<file path="config.mk">
export PLATFORM = asap7
export DESIGN_NAME = can_bit_timing
export DESIGN_NICKNAME = d
export VERILOG_FILES = /design/src/rtl/can_timing_pkg.sv /design/src/rtl/can_edge_detect.sv /design/src/rtl/can_bit_timing.sv
export SDC_FILE = /design/constraint.sdc
export NUM_CORES = 1
export LEC_CHECK = 0
export BUFFER_PORTS_ARGS = -buffer_cell BUFx2_ASAP7_75t_R
export CAP_MARGIN = 20
export CORE_UTILIZATION = 40
export CORNER = BC
export DETAILED_ROUTE_END_ITERATION = 10
export GPL_TIMING_DRIVEN = 0
export PLACE_DENSITY_LB_ADDON = 0.12
export SLEW_MARGIN = 40
export SYNTH_ARGS = -nofsm -noshare
export SYNTH_HDL_FRONTEND = slang
export SYNTH_HIERARCHICAL = 1
export SYNTH_MINIMUM_KEEP_SIZE = 0
export SYNTH_SLANG_ARGS = --single-unit
</file>
<file path="constraint.sdc">
# times in ps, capacitances in fF
create_clock -name clock -period 950 [get_ports clock]
set_clock_uncertainty 15 [all_clocks]
set_input_delay 142.5 -clock clock [delete_from_list [all_inputs] [get_ports clock]]
set_output_delay 142.5 -clock clock [all_outputs]
set_load 2 [all_outputs]
</file>
<file path="src/rtl/can_timing_pkg.sv">
// rtl/can_timing_pkg.sv - shared types and helpers for the CAN bit timing logic
package can_timing_pkg;

  // Segment of the nominal bit currently being timed
  typedef enum logic [1:0] {
    SYNC = 2'd0,
    PROP = 2'd1,
    PH1  = 2'd2,
    PH2  = 2'd3
  } seg_e;

  // PHASE2 must leave room for the information processing time
  localparam int MIN_PH2 = 2;

  // Internal arithmetic width; wide enough for PROP + extended PHASE1
  localparam int CALC_W = 8;

  // SJW can never exceed PHASE1, otherwise a late edge could eat the sample point
  function automatic logic [CALC_W-1:0] eff_sjw(input logic [CALC_W-1:0] sjw_len,
                                                input logic [CALC_W-1:0] ph1_len);
    return (sjw_len < ph1_len) ? sjw_len : ph1_len;
  endfunction

endpackage

</file>
<file path="src/rtl/can_edge_detect.sv">
// rtl/can_edge_detect.sv - recessive-to-dominant edge strobe sampled at each time quantum
module can_edge_detect (
  input  logic i_clock,
  input  logic i_reset_n,
  input  logic i_enable,
  input  logic i_tq_pulse,
  input  logic i_rx,
  output logic o_edge
);

  logic r_prev_rx;

  // Bus level seen at the previous time quantum; idles recessive
  always_ff @(posedge i_clock or negedge i_reset_n) begin
    if (!i_reset_n) begin
      r_prev_rx <= 1'b1;
    end else if (!i_enable) begin
      r_prev_rx <= 1'b1;
    end else if (i_tq_pulse) begin
      r_prev_rx <= i_rx;
    end
  end

  assign o_edge = i_tq_pulse & r_prev_rx & ~i_rx;

endmodule

</file>
<file path="src/rtl/can_bit_timing.sv">
// rtl/can_bit_timing.sv - CAN nominal bit segmentation with hard sync and SJW-limited resync
module can_bit_timing
  import can_timing_pkg::*;
#(
  parameter int SEG_W = 3,
  parameter int SJW_W = 2
) (
  input  logic             clock,
  input  logic             reset_n,
  input  logic             enable,
  input  logic             tq_pulse,
  input  logic             rx,
  input  logic [SEG_W-1:0] prop_seg,
  input  logic [SEG_W-1:0] phase_seg1,
  input  logic [SEG_W-1:0] phase_seg2,
  input  logic [SJW_W-1:0] sjw,
  input  logic             hard_sync_en,
  input  logic             resync_en,
  output logic             tx_point,
  output logic             sample_point,
  output logic             sampled_bit,
  output logic             hard_synced,
  output logic [1:0]       seg
);

  seg_e              r_seg;
  logic [CALC_W-1:0] r_cnt;
  logic [CALC_W-1:0] r_ph1_ext;
  logic              r_sync_done;
  logic              r_first;
  logic              r_tx;
  logic              r_sp;
  logic              r_hs;
  logic              r_sbit;

  seg_e              w_seg_n;
  logic [CALC_W-1:0] w_cnt_n;
  logic [CALC_W-1:0] w_ext_n;
  logic              w_done_n;
  logic              w_first_n;
  logic              w_tx_n;
  logic              w_sp_n;
  logic              w_hs_n;
  logic              w_sbit_n;

  logic              w_edge;
  logic              w_resync;
  logic              w_early_end;
  logic              w_shorten;
  logic [CALC_W-1:0] w_lp;
  logic [CALC_W-1:0] w_ps2;
  logic [CALC_W-1:0] w_l2;
  logic [CALC_W-1:0] w_sjwe;
  logic [CALC_W-1:0] w_elapsed;
  logic [CALC_W-1:0] w_e;
  logic [CALC_W-1:0] w_rem;
  logic [CALC_W-1:0] w_l1;

  can_edge_detect u_edge (
    .i_clock    (clock),
    .i_reset_n  (reset_n),
    .i_enable   (enable),
    .i_tq_pulse (tq_pulse),
    .i_rx       (rx),
    .o_edge     (w_edge)
  );

  assign w_lp      = CALC_W'(prop_seg) + CALC_W'(1);
  assign w_ps2     = CALC_W'(phase_seg2) + CALC_W'(1);
  assign w_l2      = (w_ps2 < CALC_W'(MIN_PH2)) ? CALC_W'(MIN_PH2) : w_ps2;
  assign w_sjwe    = eff_sjw(CALC_W'(sjw) + CALC_W'(1), CALC_W'(phase_seg1) + CALC_W'(1));
  assign w_elapsed = r_cnt + CALC_W'(1);

  // Per-tq segment sequencing, hard sync and resync correction
  always_comb begin
    w_seg_n     = r_seg;
    w_cnt_n     = r_cnt;
    w_ext_n     = r_ph1_ext;
    w_done_n    = r_sync_done;
    w_first_n   = r_first;
    w_tx_n      = 1'b0;
    w_sp_n      = 1'b0;
    w_hs_n      = 1'b0;
    w_sbit_n    = r_sbit;
    w_resync    = 1'b0;
    w_early_end = 1'b0;
    w_shorten   = 1'b0;
    w_e         = '0;
    w_rem       = '0;
    w_l1        = '0;
    if (tq_pulse) begin
      w_first_n = 1'b0;
      if (w_edge && hard_sync_en) begin
        // The edge tq itself becomes SYNC, so the next tq is the first of PROP
        w_seg_n  = PROP;
        w_cnt_n  = '0;
        w_ext_n  = '0;
        w_done_n = 1'b1;
        w_hs_n   = 1'b1;
      end else begin
        w_resync = w_edge && resync_en && !r_sync_done;
        if (w_resync) begin
          w_done_n = 1'b1;
          case (r_seg)
            PROP: begin
              w_e     = w_elapsed;
              w_ext_n = (w_e < w_sjwe) ? w_e : w_sjwe;
            end
            PH1: begin
              w_e     = w_lp + w_elapsed;
              w_ext_n = (w_e < w_sjwe) ? w_e : w_sjwe;
            end
            PH2: begin
              w_rem = w_l2 - w_elapsed;
              if (w_rem <= w_sjwe) begin
                w_early_end = 1'b1;
              end else begin
                w_shorten = 1'b1;
              end
            end
            default: ;
          endcase
        end
        // PHASE1 length includes any extension granted at this very tq
        w_l1 = CALC_W'(phase_seg1) + CALC_W'(1) + w_ext_n;
        case (r_seg)
          SYNC: begin
            // After reset the first tq is the entry into SYNC, not the SYNC tq itself
            if (r_first) begin
              w_tx_n = 1'b1;
            end else begin
              w_seg_n = PROP;
            end
            w_cnt_n = '0;
          end
          PROP: begin
            if (w_elapsed >= w_lp) begin
              w_seg_n = PH1;
              w_cnt_n = '0;
            end else begin
              w_cnt_n = w_elapsed;
            end
          end
          PH1: begin
            if (w_elapsed >= w_l1) begin
              w_seg_n  = PH2;
              w_cnt_n  = '0;
              w_sp_n   = 1'b1;
              w_sbit_n = rx;
            end else begin
              w_cnt_n = w_elapsed;
            end
          end
          PH2: begin
            if (w_early_end || (w_elapsed >= w_l2)) begin
              w_seg_n  = SYNC;
              w_cnt_n  = '0;
              w_ext_n  = '0;
              w_done_n = 1'b0;
              w_tx_n   = 1'b1;
            end else if (w_shorten) begin
              w_cnt_n = w_elapsed + w_sjwe;
            end else begin
              w_cnt_n = w_elapsed;
            end
          end
          default: ;
        endcase
      end
    end
  end

  // Timing state and registered strobes; disable forces the idle state
  always_ff @(posedge clock or negedge reset_n) begin
    if (!reset_n) begin
      r_seg       <= SYNC;
      r_cnt       <= '0;
      r_ph1_ext   <= '0;
      r_sync_done <= 1'b0;
      r_first     <= 1'b1;
      r_tx        <= 1'b0;
      r_sp        <= 1'b0;
      r_hs        <= 1'b0;
      r_sbit      <= 1'b1;
    end else if (!enable) begin
      r_seg       <= SYNC;
      r_cnt       <= '0;
      r_ph1_ext   <= '0;
      r_sync_done <= 1'b0;
      r_first     <= 1'b1;
      r_tx        <= 1'b0;
      r_sp        <= 1'b0;
      r_hs        <= 1'b0;
      r_sbit      <= 1'b1;
    end else begin
      r_seg       <= w_seg_n;
      r_cnt       <= w_cnt_n;
      r_ph1_ext   <= w_ext_n;
      r_sync_done <= w_done_n;
      r_first     <= w_first_n;
      r_tx        <= w_tx_n;
      r_sp        <= w_sp_n;
      r_hs        <= w_hs_n;
      r_sbit      <= w_sbit_n;
    end
  end

  assign tx_point     = r_tx;
  assign sample_point = r_sp;
  assign hard_synced  = r_hs;
  assign sampled_bit  = r_sbit;
  assign seg          = r_seg;

endmodule

</file>
# Word level (Yosys, flattened, before mapping)

Index checks and enable logic that the tools add are counted.

Output and inout port bits: 6
Register bits after elaboration: 25
Word-level logic and storage cells: 117
Input port bits: 18

Reduce and logical (&&, ||, !) cells: 8
Add/subtract/negate cells: 9
Magnitude comparators: 8
Equality and inequality tests: 11
Mux-type cells: 68
Bitwise gates (word level): 3

Operators with widths:

| cell                                                   | count |
|---|---|
| 2-to-1 mux 8 bit                                       | 18 |
| 2-to-1 mux 1 bit                                       | 38 |
| one-hot mux 8 bit (4 select lines)                     | 1 |
| adder 4 x 8 -> 8 bit                                   | 2 |
| greater-or-equal comparator 8 x 4 -> 1 bit             | 2 |
| < comparator 8 bit                                     | 2 |
| inequality test 4 bit (second input constant)          | 4 |
| one-hot mux 8 bit (2 select lines)                     | 1 |
| 2-to-1 mux 2 bit                                       | 7 |
| adder 3 x 1 -> 4 bit (second input constant)           | 3 |
| adder 8 x 1 -> 8 bit (second input constant)           | 1 |
| adder 8 bit                                            | 1 |
| greater-or-equal comparator 8 bit                      | 1 |
| less-or-equal comparator 8 bit                         | 1 |
| < comparator 3 x 8 -> 1 bit                            | 1 |
| one-hot mux 2 bit (4 select lines)                     | 1 |
| subtractor 4 x 8 -> 8 bit                              | 1 |
| inequality test 2 x 1 -> 1 bit (second input constant) | 3 |
| AND reduction 5 bit                                    | 1 |
| equality test 2 bit (second input constant)            | 2 |
| < comparator 4 x 2 -> 1 bit (second input constant)    | 1 |
| 2-to-1 mux 4 bit                                       | 1 |
| AND reduction 4 bit                                    | 1 |
| adder 2 x 1 -> 3 bit (second input constant)           | 1 |
| other kinds (9)                                        | 12 |

# Depth between registers and ports, before layout

Depth after elaboration: 16
Gate-level depth with buffers: 26
Depth with buffers taken out: 22

# Cells and area by module

Netlist, hierarchy kept.

By module, submodules not included:

| module          | sequential area each (µm²) | cells each | area an instance (µm²) | times used |
|---|---|---|---|---|
| can_bit_timing  | 9.098                      | 385        | 47.210                 | 1 |
| can_edge_detect | 0.379                      | 9          | 0.919                  | 1 |

# Worst setup path before layout

No wires, ideal clock.

Path type: input-to-reg
Start: input prop_seg[0]
End: register r_cnt[1]
Cell stages on the path: 25
Slack: 258.6 ps
Library setup time: 14.9 ps
Buffers on the path: 3
Data arrival time: 661.6 ps
Required time: 920.1 ps
Cells stage by stage: BUFx2 INVx1 AND2x2 FAx1 XOR2x2 XNOR2x2 XNOR2x1 OR2x2 OA211x2 OA211x2 BUFx6f OR4x1 AO31x2 FAx1 AND2x2 AO221x1 AOI221x1 BUFx6f OA211x2 AO21x1 AO33x2 AOI21x1 OA211x2 OR2x2 AO221x2

Word-level cells in the longest chain between the ends: 15
Elaborated cells between the ends (all ways): 17
Those cells by class: add/sub (3); order compare (3); mux (11)

RTL lines:

| what                                 | line                  | text |
|---|---|---|
| from (decl)                          | can_bit_timing.sv:13  | `input logic [SEG_W-1:0] prop_seg,` |
| adder 3 x 1 -> 4 bit *               | can_bit_timing.sv:68  | `assign w_lp = CALC_W'(prop_seg) + CALC_W'(1);` |
| adder 4 x 8 -> 8 bit                 | can_bit_timing.sv:110 | `w_e = w_lp + w_elapsed;` |
| < comparator 8 bit                   | can_bit_timing.sv:111 | `w_ext_n = (w_e < w_sjwe) ? w_e : w_sjwe;` |
| 2-to-1 mux 8 bit                     | can_bit_timing.sv:111 |  |
| one-hot mux 8 bit (2 select lines)   | can_bit_timing.sv:104 | `case (r_seg)` |
| 2-to-1 mux 8 bit                     | can_bit_timing.sv:102 | `if (w_resync) begin` |
| 2-to-1 mux 8 bit                     | can_bit_timing.sv:93  | `if (w_edge && hard_sync_en) begin` |
| 2-to-1 mux 8 bit                     | can_bit_timing.sv:91  | `if (tq_pulse) begin` |
| adder 4 x 8 -> 8 bit                 | can_bit_timing.sv:125 | `w_l1 = CALC_W'(phase_seg1) + CALC_W'(1) + w_ext_n;` |
| greater-or-equal comparator 8 bit    | can_bit_timing.sv:145 | `if (w_elapsed >= w_l1) begin` |
| 2-to-1 mux 8 bit                     | can_bit_timing.sv:145 |  |
| one-hot mux 8 bit (4 select lines) * | can_bit_timing.sv:126 | `case (r_seg)` |
| 2-to-1 mux 8 bit *                   | can_bit_timing.sv:93  |  |
| 2-to-1 mux 8 bit *                   | can_bit_timing.sv:91  |  |
| 2-to-1 mux 8 bit *                   | can_bit_timing.sv:185 | `end else if (!enable) begin` |
| to (signal assigned)                 | can_bit_timing.sv:197 | `r_cnt <= w_cnt_n;` |
| to (decl)                            | can_bit_timing.sv:27  | `logic [CALC_W-1:0] r_cnt;` |

Mark *: on every way between the ends. The rest lies on a longest branch, timed or not. The select of a mux whose other input is x is not followed.
A chain may end at the register's enable or synchronous reset.

# Final worst setup path

Start: input prop_seg[0]
End: register r_cnt[2]

The elaborated chain is that of the path after synthesis.

==> metrics.csv <==
metric,value,unit
status,finished clean,
ys.flop_type,DFFASRHQNx1_ASAP7_75t_R,
postCtsHoldBufs,0,
post_synthesis_share_of_cell_area_spent_on_full_adders_half_adders_and_majority_gates,4.45,%
crit_arrival,697,ps
power,0.0998,mW
synth_seq_area_share,19.7,%
post-route-worst-setup-slack,268,ps
place.detailed.hpwl,820,µm
comb_power_share,52.6,%
worst_path_max_delay_cell,XOR2x2_ASAP7_75t_R,
critPathCaptureType,flop,
crit_fanout,10,
maxSlewHeadroom,71.6,%
synth-simple-area-share,27.6,%
dpl-instance-area,52.7,µm²
final_layout_size_suffix_gt1_share,39.7,%
min_period,682,ps
clk_root_buffer_cell,BUFx4_ASAP7_75t_R,
sequential_standard_cell_area,9.48,µm²
cp_slowest_stage_delay,33,ps
vias_in_the_first_global_route,3364,
fin_tns_setup,0,ps
flop_and_latch_count_out_of_synthesis,25,
drtPass1Iterations,4,
fin_util,45.1,%
critPathMostFrequentCell,OA211x2_ASAP7_75t_R,
drt-wirelength-per-cell,1.97,µm
cts_tree,built,
rsz0062_at_grt,no,
post_layout_nonfiller_instances,518,
timing_worst_setup_path_type,primary input to flop,
mostFrequentLayoutCell,INVx1_ASAP7_75t_R,
hold_path_startpoint,r_ph1_ext[1]$_DFFE_PN0P_,
required,965,ps
post-synth-top-area-cell,DFFASRHQNx1_ASAP7_75t_R,
cp-start-kind,primary input,
number_of_hold_slack_violations_in_the_final_timing_report,0,
count_of_final_setup_violators,0,
post_detailed_route_count_of_antenna_violating_nets,0,
dp_cells,514,
ys_warn_count,33,
floorplan.die.height,13.0,µm
first_pass_grt_wire_length,1650,µm
power.density,1880,nW/µm²
rr_endpoint,r_cnt[2]$_DFFE_PN0P_,
viasPerCell,7.15,
synthDistinctLibCells,49,
worst_hold_class,flop to flop,
power.clock.fraction,22.0,%
final_area,53.1,µm²
dominant_combinational_cell_family_by_area_after_synthesis,compound AO/OA/AOI/OAI gates,
cp.buffers_inverters,4,
numPortBuffers,17,
drc,0,
clock_sinks,25,
relative_contribution_of_sequential_cells_to_total_power,25.4,%
netlist_instances,394,
pin_count,24,
crit_family,compound AO/OA/AOI/OAI gates,
synth_compound_gate_area_share,28.0,%
clk_transition_reported_paths,21,ps
yosys-top-cells-area,"DFFASRHQNx1_ASAP7_75t_R 20%, XNOR2x2_ASAP7_75t_R 8.3%, AND2x2_ASAP7_75t_R 5.1%",
area_share_of_the_largest_cell_type_after_synthesis,19.7,%
grt_start_max_net_pins,26,
total_leakage_power,34.4,nW
htree_num_levels,1,
globalRoute.totalOverflow,0,
timing.hold.worst_path_depth,1,
multi_input_comb_area,34.2,µm²
final.fill_count,668,
max_cap_violations,0,
initial_core_util,40.9,%
ir_worst_vdd,0.709,mV
drt_iter0_markers,95,
min_to,r_ph1_ext[1]$_DFFE_PN0P_,
grt_use_total,7.51,%
pre_cts_ws,224,ps
postCtsSetupBuffers,0,
swShare,42.0,%
maxClockFrequency,1470,MHz
die_area,168,µm²
timing.final.crit_share,71.8,%
layout.cells.most_common_list,"38 x INVx1_ASAP7_75t_R, 31 x BUFx2_ASAP7_75t_R, 28 x AND2x2_ASAP7_75t_R, 27 x AO21x1_ASAP7_75t_R",
insertion_delay,42,ps
slew_violations,0,
floorplan.die.width,13.0,µm
synth_xor_xnor_area_share,11.1,%
synthArstFlopShare,100,%
r2r_start,r_cnt[0]$_DFFE_PN0P_,
deepest_clock_path_buffer_count,2,
place.gp.congestion,0.536,
average_size_of_a_mapped_cell,0.122,µm²
net-switching-power,0.0420,mW
count_of_vias_placed_by_the_detailed_router,3704,
fin_hold_ws,24.7,ps
r2r.worst_path.cells,26,
final_nets,463,
power.internal,0.0578,mW
tightest_slew,90.8,ps
finalWirelength,1020,µm
antenna_cells,0,
synthesized_area,48.1,µm²
area.growth.synth_to_final,10.3,%
fp.coreArea,118,µm²
cts_buffers,3,
reg2reg_setup_slack,269,ps
cts-resized-gates,0,
fp-row-count,40,
==> cells in the mapped netlist (all sizes together), types with 2 or more instances <==
cell	n
NAND2	13
OA21	21
OA22	3
AOI21	6
BUF	25
NAND3	3
OR3	20
AOI221	4
AOI211	4
AND4	6
OAI21	11
AO21	28
NOR2	26
AND2	28
DFFASRHQN	25
OR4	6
OA211	13
OAI22	3
OR5	2
MAJ	7
AO221	5
AO32	9
XNOR2	29
FA	6
INV	42
NOR3	3
OR2	9
XOR2	4
AND3	24
TIEHI	2
==> flip-flops by register name, indices dropped and copies added, names as in the netlist <==
name,cells
r_cnt,8
r_ph1_ext,8
seg,2
hard_synced,1
r_first,1
r_sync_done,1
sample_point,1
sampled_bit,1
tx_point,1
u_edge/r_prev_rx,1
==> metal layers <==
layer	wire length, µm	global-route usage [%]
M7	0	0
M6	0	0
M4	48	0.957
M2	443	18.9
M5	15	0.989
M3	513	15.5
==> power groups by stage <==
stage	clock network, mW	registers [mW]	logic [mW]
detailed placement	0	0.0262	0.0525
global route	0.0231	0.0254	0.0550
CTS	0.0227	0.0254	0.0525
finish	0.0220	0.0254	0.0525
global placement	0	0.0262	0.0523
floorplan	0	0.0261	0.0447
==> worst max-delay path by stage <==
stage | startpoint | endpoint | slack [ps] | depth (start not counted)
after floorplan | prop_seg[0] | r_cnt[1]$_DFFE_PN0P_ | 259 | 25
after global placement | prop_seg[0] | r_cnt[1]$_DFFE_PN0P_ | 226 | 25
after detailed placement | prop_seg[0] | r_cnt[1]$_DFFE_PN0P_ | 224 | 25
after CTS | prop_seg[0] | r_cnt[1]$_DFFE_PN0P_ | 269 | 25
after global routing | r_cnt[0]$_DFFE_PN0P_ | r_cnt[2]$_DFFE_PN0P_ | 251 | 26
final | prop_seg[0] | r_cnt[2]$_DFFE_PN0P_ | 268 | 25
==> layout make-up <==
| type | count | area share (%) |
|---|---|---|
| clock inverter | 1 | 0.165 |
| multi-input combinational | 300 | 64.5 |
| clock buffer | 3 | 0.577 |
| tap | 80 | 4.39 |
| buffer | 25 | 4.56 |
| timing repair buffer | 17 | 2.33 |
| sequential | 25 | 17.8 |
| inverter | 42 | 3.57 |
| tie | 25 | 2.06 |
==> cell families (layout without fill, tap and decap cells) <==
kind of cell / count (synthesis) / in the layout
AO/OA/AOI/OAI: 113 / 113
buffers and inverters: 67 / 88
XOR/XNOR: 33 / 33
adder cells (fa/ha/maj): 13 / 13
flip-flops: 25 / 25
AND/OR/NAND/NOR: 141 / 141
other: 2 / 25
No activity file was read; power rests on OpenSTA's default activity.
